===== config.mk =====
export PLATFORM = ihp-sg13g2
export DESIGN_NAME = max_value_counter
export DESIGN_NICKNAME = d
export VERILOG_FILES = /design/src/rtl/mvc_pkg.sv /design/src/rtl/max_value_counter.sv
export SDC_FILE = /design/constraint.sdc
export NUM_CORES = 1
export LEC_CHECK = 0
export ABC_AREA = 1
export BUFFER_PORTS_ARGS = -buffer_cell sg13g2_buf_2
export CORE_MARGIN = 22
export CORE_UTILIZATION = 34
export CTS_BUF_LIST = sg13g2_buf_4 sg13g2_buf_8 sg13g2_buf_16
export DETAILED_ROUTE_END_ITERATION = 8
export MAX_ROUTING_LAYER = Metal4
export PLACE_DENSITY_LB_ADDON = 0.3
export SYNTH_ARGS = -nofsm -noshare
export SYNTH_HDL_FRONTEND = slang
export SYNTH_SLANG_ARGS = --single-unit

===== constraint.sdc =====
create_clock -name clk -period 2.2 [get_ports clk]
set_input_delay 0.44 -clock clk [delete_from_list [all_inputs] [get_ports clk]]
set_output_delay 0.44 -clock clk [all_outputs]
set_load 0.02 [all_outputs]

===== src/rtl/mvc_pkg.sv =====
// rtl/mvc_pkg.sv - shared types and constants for the max value counter
package mvc_pkg;

  typedef enum logic [1:0] {
    IDLE   = 2'd0,
    COUNT  = 2'd1,
    FINISH = 2'd2
  } mvc_state_t;

  localparam int LIMIT_W_DEF = 6;

  // Matches the upstream max_value constant (20)
  localparam logic [5:0] LIMIT_DEF = 6'h14;

endpackage


===== src/rtl/max_value_counter.sv =====
// rtl/max_value_counter.sv - latches a limit on start, counts accepted beats, pulses wrap and done
module max_value_counter
  import mvc_pkg::*;
#(
  parameter int LIMIT_W = LIMIT_W_DEF,
  parameter int WRAPS   = 3,
  parameter int IN_W    = 32
) (
  input  logic               clk,
  input  logic               rst_n,
  input  logic [IN_W-1:0]    limit_in,
  input  logic               start,
  input  logic               inc_valid,
  output logic               inc_ready,
  output logic [LIMIT_W-1:0] count,
  output logic               wrap,
  output logic               done,
  output logic               busy,
  output logic               sat_err
);

  mvc_state_t         state;
  mvc_state_t         next_state;
  logic [LIMIT_W-1:0] lim;
  logic [3:0]         wrap_cnt;

  logic               over;
  logic [LIMIT_W-1:0] sel_lim;
  logic               accept;
  logic               last_beat;
  logic               last_wrap;

  // A limit wider than the counter saturates to all-ones instead of truncating
  assign over    = |limit_in[IN_W-1:LIMIT_W];
  assign sel_lim = over ? '1 : limit_in[LIMIT_W-1:0];

  assign inc_ready = (state == COUNT);
  assign busy      = (state == COUNT);
  assign accept    = inc_valid && (state == COUNT);
  assign last_beat = (count == lim - LIMIT_W'(1));
  assign last_wrap = (wrap_cnt == 4'(WRAPS - 1));

  always_comb begin
    next_state = state;
    case (state)
      IDLE: begin
        if (start) begin
          next_state = (sel_lim == '0) ? FINISH : COUNT;
        end
      end
      COUNT: begin
        if (accept && last_beat && last_wrap) begin
          next_state = FINISH;
        end
      end
      FINISH:  next_state = IDLE;
      default: next_state = IDLE;
    endcase
  end

  always_ff @(posedge clk) begin
    if (!rst_n) begin
      state    <= IDLE;
      lim      <= LIMIT_W'(LIMIT_DEF);
      count    <= '0;
      wrap_cnt <= '0;
      wrap     <= 1'b0;
      done     <= 1'b0;
      sat_err  <= 1'b0;
    end else begin
      state <= next_state;
      wrap  <= 1'b0;
      // done trails the FINISH state by one edge, like wrap trails its beat
      done  <= (state == FINISH);
      case (state)
        IDLE: begin
          if (start) begin
            lim      <= sel_lim;
            count    <= '0;
            wrap_cnt <= '0;
            if (over) begin
              sat_err <= 1'b1;
            end
          end
        end
        COUNT: begin
          if (accept) begin
            if (last_beat) begin
              count    <= '0;
              wrap     <= 1'b1;
              wrap_cnt <= wrap_cnt + 4'd1;
            end else begin
              count <= count + LIMIT_W'(1);
            end
          end
        end
        FINISH: begin
          count <= '0;
        end
        default: begin
          count <= '0;
        end
      endcase
    end
  end

endmodule


==> results of run 1 <==
## state kept, by name (all words and copies together) (netlist names)
register  count
done          1
count         6
state         2
wrap_cnt      4
sat_err       1
wrap          1
lim           6
## power by group through the flow
| stage | clock, mW | sequential [mW] | combinational, mW |
|---|---|---|---|
| CTS | 0.187 | 0.564 | 0.154 |
| floorplan | 0 | 0.570 | 0.103 |
| global route | 0.199 | 0.566 | 0.174 |
| detailed placement | 0 | 0.571 | 0.154 |
| global placement | 0 | 0.570 | 0.152 |
| finish | 0.178 | 0.564 | 0.154 |
## cells by family after synthesis
logic type / after synthesis
other: 1
AND/OR/NAND/NOR: 103
flip-flops: 21
buffers and inverters: 28
AO/OA/AOI/OAI: 22
XOR/XNOR: 9
## cell usage in the layout, fill, tap and decap left out
| cell type | count |
|---|---|
| buf_2 | 46 |
| nand2_1 | 34 |
| nor2_1 | 31 |
| inv_1 | 28 |
| dfrbpq_1 | 21 |
| tiehi | 21 |
| a21oi_1 | 14 |
| nand3_1 | 11 |
| o21ai_1 | 7 |
| xnor2_1 | 7 |
| nor4_1 | 6 |
| nor2_2 | 5 |
| nor3_1 | 5 |
| buf_4 | 5 |
| nor2b_1 | 4 |
| xor2_1 | 2 |
| nand2_2 | 2 |
| nand4_1 | 2 |
| nand2b_1 | 2 |
| buf_1 | 2 |
| nor2b_2 | 1 |
| a21oi_2 | 1 |
| inv_2 | 1 |
## cell usage after synthesis
cell type,count
nand2_1,34
nor2_1,31
inv_1,25
dfrbpq_1,21
a21oi_1,14
nand3_1,11
o21ai_1,7
xnor2_1,7
nor4_1,6
nor2_2,5
nor3_1,5
nor2b_1,4
buf_1,2
nand2_2,2
nand2b_1,2
nand4_1,2
xor2_1,2
a21oi_2,1
inv_2,1
nor2b_2,1
tiehi,1
## path summary, 6_finish.rpt
kind	end	cells past startpoint	slack, ps
hold reg to reg	done	1	300
hold / removal	done	1	300
setup reg to reg	count[5]	10	810
setup / recovery	count[5]	10	810
## metal layers
| metal | GRT usage [%] | part of all wire [%] |
|---|---|---|
| Metal2 | 12.3 | 64 |
| Metal3 | 5.84 | 35 |
| Metal4 | 0 | 1.1 |
| Metal5 | - | 0 |
## metrics by stage
| step | std cells | area, µm² | setup WS [ps] | total power, mW |
|---|---|---|---|---|
| after floorplan | 204 | 2520 | 981 | 0.673 |
| after global placement | 250 | 2940 | 801 | 0.722 |
| after detailed placement | 250 | 2940 | 779 | 0.724 |
| after CTS | 258 | 3030 | 777 | 0.905 |
| after global routing | 258 | 3030 | 664 | 0.939 |
| final | 258 | 3030 | 808 | 0.895 |
## final cells by class
cell class,instances,area (µm²),share of cell area (%)
clock buffer,5,72.6,2.40
clock inverter,3,16.3,0.539
inverter,26,143,4.73
multi-input combinational,134,1180,39.1
sequential,21,1030,34.0
tie,21,152,5.03
timing repair buffer,48,432,14.3
==> impl_metrics.csv, run 1 <==
group,metric,value,unit
timing,report.final.slew_viol_count,0,
power,p_switching,0.192,mW
die,initial_utilization,35.9,%
route,route.vias.total,1225,
timing,setup_viol,0,
placement,port-buffer-count,46,
die,die_w,128,µm
die,core,6630,µm²
synth,synthCells,184,
clocking,clkTransAtPathRegs,50,ps
min_path,hp-start,"state[0]",
power,p_int,0.703,mW
die,ios,47,
global_routing,grtUsageTotal,6.04,%
synth,synth_area_leaders,"dfrbpq_1 (43%), nand2_1 (10%), nor2_1 (9.5%)",
power,vdd_drop_max,1.88,mV
route,finalWirelength,4940,µm
route,wl_metal3,1710,µm
clocking,tritoncts,"built",
min_path,hp-class,"flop to flop",
global_routing,grt-ovfl-total,0,
worst_setup_path,critPathArrivalTime,1460,ps
synth,synth_simple_gate_area_share,35.6,%
synth,netlist_area,2380,µm²
timing,fin_setup_tns,0,ps
final_layout,area_delta_synth_final,27.4,%
timing,fin_skew,5.73,ps
power,seqPwrFrac,63.0,%
route,drt_iter0_drc,54,
timing,period_needed,1390,ps
clocking,htree_levels,2,
timing,max_slew_margin,87.3,%
clocking,cts-root-buf,"buf_4",
synth,ys_ff_latch,21,
synth,synth_compound_area_share,8.63,%
power,switching_share,21.5,%
job,cap_violations,0,
clocking,postCtsSetupRepairBufs,0,
clocking,post_cts_resized,0,
synth,synth_comb_area_leader,"simple AND/OR/NAND/NOR gates",
final_layout,final_core_util,45.7,%
worst_setup_path,critPathMaxFanout,6,
placement,dpl.hpwl,4140,µm
clocking,tritoncts.num_buffers,5,
worst_setup_path,endpoint_kind,"flop",
route,antenna_left,0,
route,viasPerCell,4.75,
final_layout,drive_above_1_share,23.6,%
worst_setup_path,reg2reg_from,"lim[1]",
power,p_comb_share,17.1,%
final_layout,n_fill_cell,440,
worst_setup_path,crit_path_top_delay_cell,"o21ai_1",
timing,fmax,718,MHz
worst_setup_path,crit_path_max_incr_delay,270,ps
worst_setup_path,crit_chain,"nor2_2 > nand3_1 > nand2_1 > xnor2_1 > nor2_2 > nand2_2 > nand2_2 > inv_2 > o21ai_1 > nor2_1",
die,tap_cells,0,
status,outcome,"complete, no violations",
clocking,clk_latency,190,ps
timing,worst_pin_slew,318,ps
synth,synth.distinct_cells,21,
worst_setup_path,crit_required,2260,ps
clocking,clk_path_buf_depth,2,
worst_setup_path,critical-path-top-delay-family,"simple AND/OR/NAND/NOR gates",
worst_setup_path,cp.buffers_inverters,1,
clocking,cts.sinks,21,
timing,finalHoldViolCount,0,
synth,yosys_warnings,1,
synth,seq_area_frac_synth,43.3,%
route,metal2_length,3170,µm
global_routing,grt_pass1_wl,7570,µm
synth,synthMuxAreaShare,0,%
global_routing,grt_max_degree,9,
route,firstDrtPassIters,4,
placement,gp_congestion,0.601,
route,detail_route.wl_per_cell,19.1,µm
timing,rsz0062_at_grt,"no",
final_layout,nNetsFinal,293,
power,pwr-share-clk,19.9,%
global_routing,antenna_found_initial,0,
synth,synth_xor_area_share,5.50,%
worst_setup_path,crit_path_start_kind,"flop",
timing,drv_fanout,0,
die,num_rows,21,
synth,yosys.area.top_type,"dfrbpq_1",
power,power_density,296,nW/µm²
timing,holdWs,298,ps
power,leakage,232,nW
route,drc,0,
route,metal4_wirelength,56,µm
clocking,hold_buffers,0,
timing,fin_crit_sh,63.3,%
worst_setup_path,path_class,"flop to flop",
synth,syn_area_per_cell,12.9,µm²
synth,yosysTopAreaCellShare,43.3,%
worst_setup_path,crit_start,"lim[1]",
die,dieArea,16300,µm²
die,die_h,128,µm
final_layout,diodes,0,
global_routing,grt_pass1_vias,1255,
(Power assumes the default switching activity.)
==> inputs of run 2 (changes only) <==
==> constraint.sdc (replaced) <==
create_clock -name clk -period 1.2 [get_ports clk]
set_input_delay 0.24 -clock clk [delete_from_list [all_inputs] [get_ports clk]]
set_output_delay 0.24 -clock clk [all_outputs]
set_load 0.02 [all_outputs]
==> run 2 against run 1 <==
  * The flow now finishes with violations (setup timing)
  * Total power increased by 88%
  * Via count increased by 4.8%
  * Sequential share of layout area decreased by 1.8 points
  * Critical path type unchanged
  * Critical endpoint is now count[4]
==> impl_metrics.csv, run 2 (same netlist as run 1, synthesis figures left out) <==
group,metric,value,unit
global_routing,grtUsageTotal,6.17,%
global_routing,grt_max_degree,9,
timing,report.final.slew_viol_count,0,
placement,dpl-instance-area,3040,µm²
placement,gp_congestion,0.602,
global_routing,grt-ovfl-total,0,
route,detail_route.wl_per_cell,19.0,µm
route,viasPerCell,4.70,
clocking,hold_buffers,0,
clocking,cts-root-buf,"buf_4",
timing,fin_skew,2.27,ps
power,switching_share,21.8,%
timing,finalHoldViolCount,0,
worst_setup_path,crit_path_end,"count[4]",
clocking,clk_latency,190,ps
final_layout,instances_no_fill,273,
placement,dpl.hpwl,4260,µm
placement,place_ws,-37.5,ps
power,power,1.68,mW
min_path,hp-class,"primary input to flop",
clocking,clkTransAtPathRegs,40,ps
timing,period_needed,1200,ps
die,tap_cells,0,
final_layout,drive_above_1_share,26.7,%
timing,fin_crit_sh,100,%
timing,setup_viol,1,
final_layout,design_area,3200,µm²
final_layout,n_fill_cell,425,
route,drc,0,
final_layout,nNetsFinal,308,
placement,dp_cells,263,
job,cap_violations,0,
worst_setup_path,crit_start,"lim[1]",
worst_setup_path,critPathMaxFanout,6,
die,initial_utilization,35.9,%
worst_setup_path,path_class,"flop to flop",
final_layout,layout_common_cells,"buf_2 (49), nand2_1 (33), inv_1 (28), nor2_1 (28), tiehi (21)",
power,leakage,224,nW
power,vdd_drop_max,3.49,mV
clocking,tritoncts.num_buffers,5,
clocking,htree_levels,2,
final_layout,final_common_cell,"buf_2",
global_routing,grt_pass1_vias,1297,
worst_setup_path,endpoint_kind,"flop",
status,violations,"setup timing",
clocking,cts.sinks,21,
route,finalWirelength,5190,µm
placement,port-buffer-count,46,
worst_setup_path,reg2regPathDepth,12,
power,p_comb_share,19.6,%
worst_setup_path,reg2reg_from,"lim[1]",
die,core,6630,µm²
route,route.vias.total,1284,
worst_setup_path,r2r-end,"count[4]",
global_routing,grt_pass1_wl,7840,µm
power,power_density,526,nW/µm²
die,ios,47,
timing,drv_fanout,0,
global_routing,antenna_found_initial,0,
worst_setup_path,critPathArrivalTime,1280,ps
timing,layout_setup_ws,-0.731,ps
status,outcome,"complete, but fails checks",
die,die_w,128,µm
worst_setup_path,crit_path_start_kind,"flop",
die,dieArea,16300,µm²
power,pwr-share-clk,19.2,%
final_layout,diodes,0,
timing,fmax,833,MHz
route,firstDrtPassIters,4,
final_layout,area_delta_synth_final,34.7,%
route,antenna_left,0,
die,die_h,128,µm
final_layout,reg_top3,"count: 6 flops, lim: 6 flops, wrap_cnt: 4 flops",
power,seqPwrFrac,61.2,%
route,drt_iter0_drc,56,
timing,worst_pin_slew,263,ps
power,p_switching,0.367,mW
power,p_int,1.32,mW
timing,fin_setup_tns,-0.731,ps
clocking,tritoncts,"built",
worst_setup_path,crit_required,1280,ps
clocking,clk_path_buf_depth,2,
worst_setup_path,r2r_slack,-0.7,ps
timing,rsz0062_at_grt,"yes",
die,num_rows,21,
timing,max_slew_margin,89.5,%
run 2: repair_timing:
action                                  in CTS  in global routing
endpoints found under the setup margin       0                 12
resized for setup                            0                 10
setup buffers                                0                  2
run 2: how the worst min path moves through the flow:
stage,slack (ps),to,cells after the start,from
6_report,230,wrap_cnt[1],3,rst_n
5_1_grt,230,wrap_cnt[3],3,rst_n
4_1_cts,220,wrap_cnt[1],3,rst_n
3_5_place_dp,290,done,1,state[0]
3_3_place_gp,280,done,1,state[0]
2_1_floorplan,260,done,1,state[0]
run 2: stage by stage:
stage | hold WS, ps | util (%)
floorplan | 263 | -
global placement | 282 | 45.8
detailed placement | 286 | 45.8
CTS | 222 | 47.2
global route | 226 | 48.3
finish | 228 | 48.3
run 2: final cells by class:
class,instances,area [µm²],share of cell area (%)
multi-input combinational,134,1220,38.0
sequential,21,1030,32.2
timing repair buffer,63,570,17.8
tie,21,152,4.76
inverter,26,143,4.48
clock buffer,5,72.6,2.27
clock inverter,3,16.3,0.510
run 2: metal layers:
| layer | track usage [%] | vias up | wire length [µm] |
|---|---|---|---|
| Metal5 | - | - | 0 |
| Metal4 | 0 | 0 | 44 |
| Metal3 | 5.97 | 12 | 1850 |
| Metal2 | 12.6 | 512 | 3300 |
| Metal1 | - | 760 | - |
run 2: critical path: stages (launching register included):
cell and delay (ps):
dfrbpq_2 210, nor2_2 100, nand3_1 100, buf_4 100, nand2_1 40, xnor2_1 70
nor2_2 70, nand2_2 60, nand2_2 50, inv_2 30, o21ai_1 80, buf_2 130
nor2_1 40
run 2: power groups by stage:
stage / sequential [mW] / combinational (mW) / clock, mW
finish: 1.03 / 0.330 / 0.322
global route: 1.03 / 0.369 / 0.364
CTS: 1.03 / 0.308 / 0.341
detailed placement: 1.04 / 0.307 / 0
global placement: 1.04 / 0.304 / 0
floorplan: 1.04 / 0.189 / 0
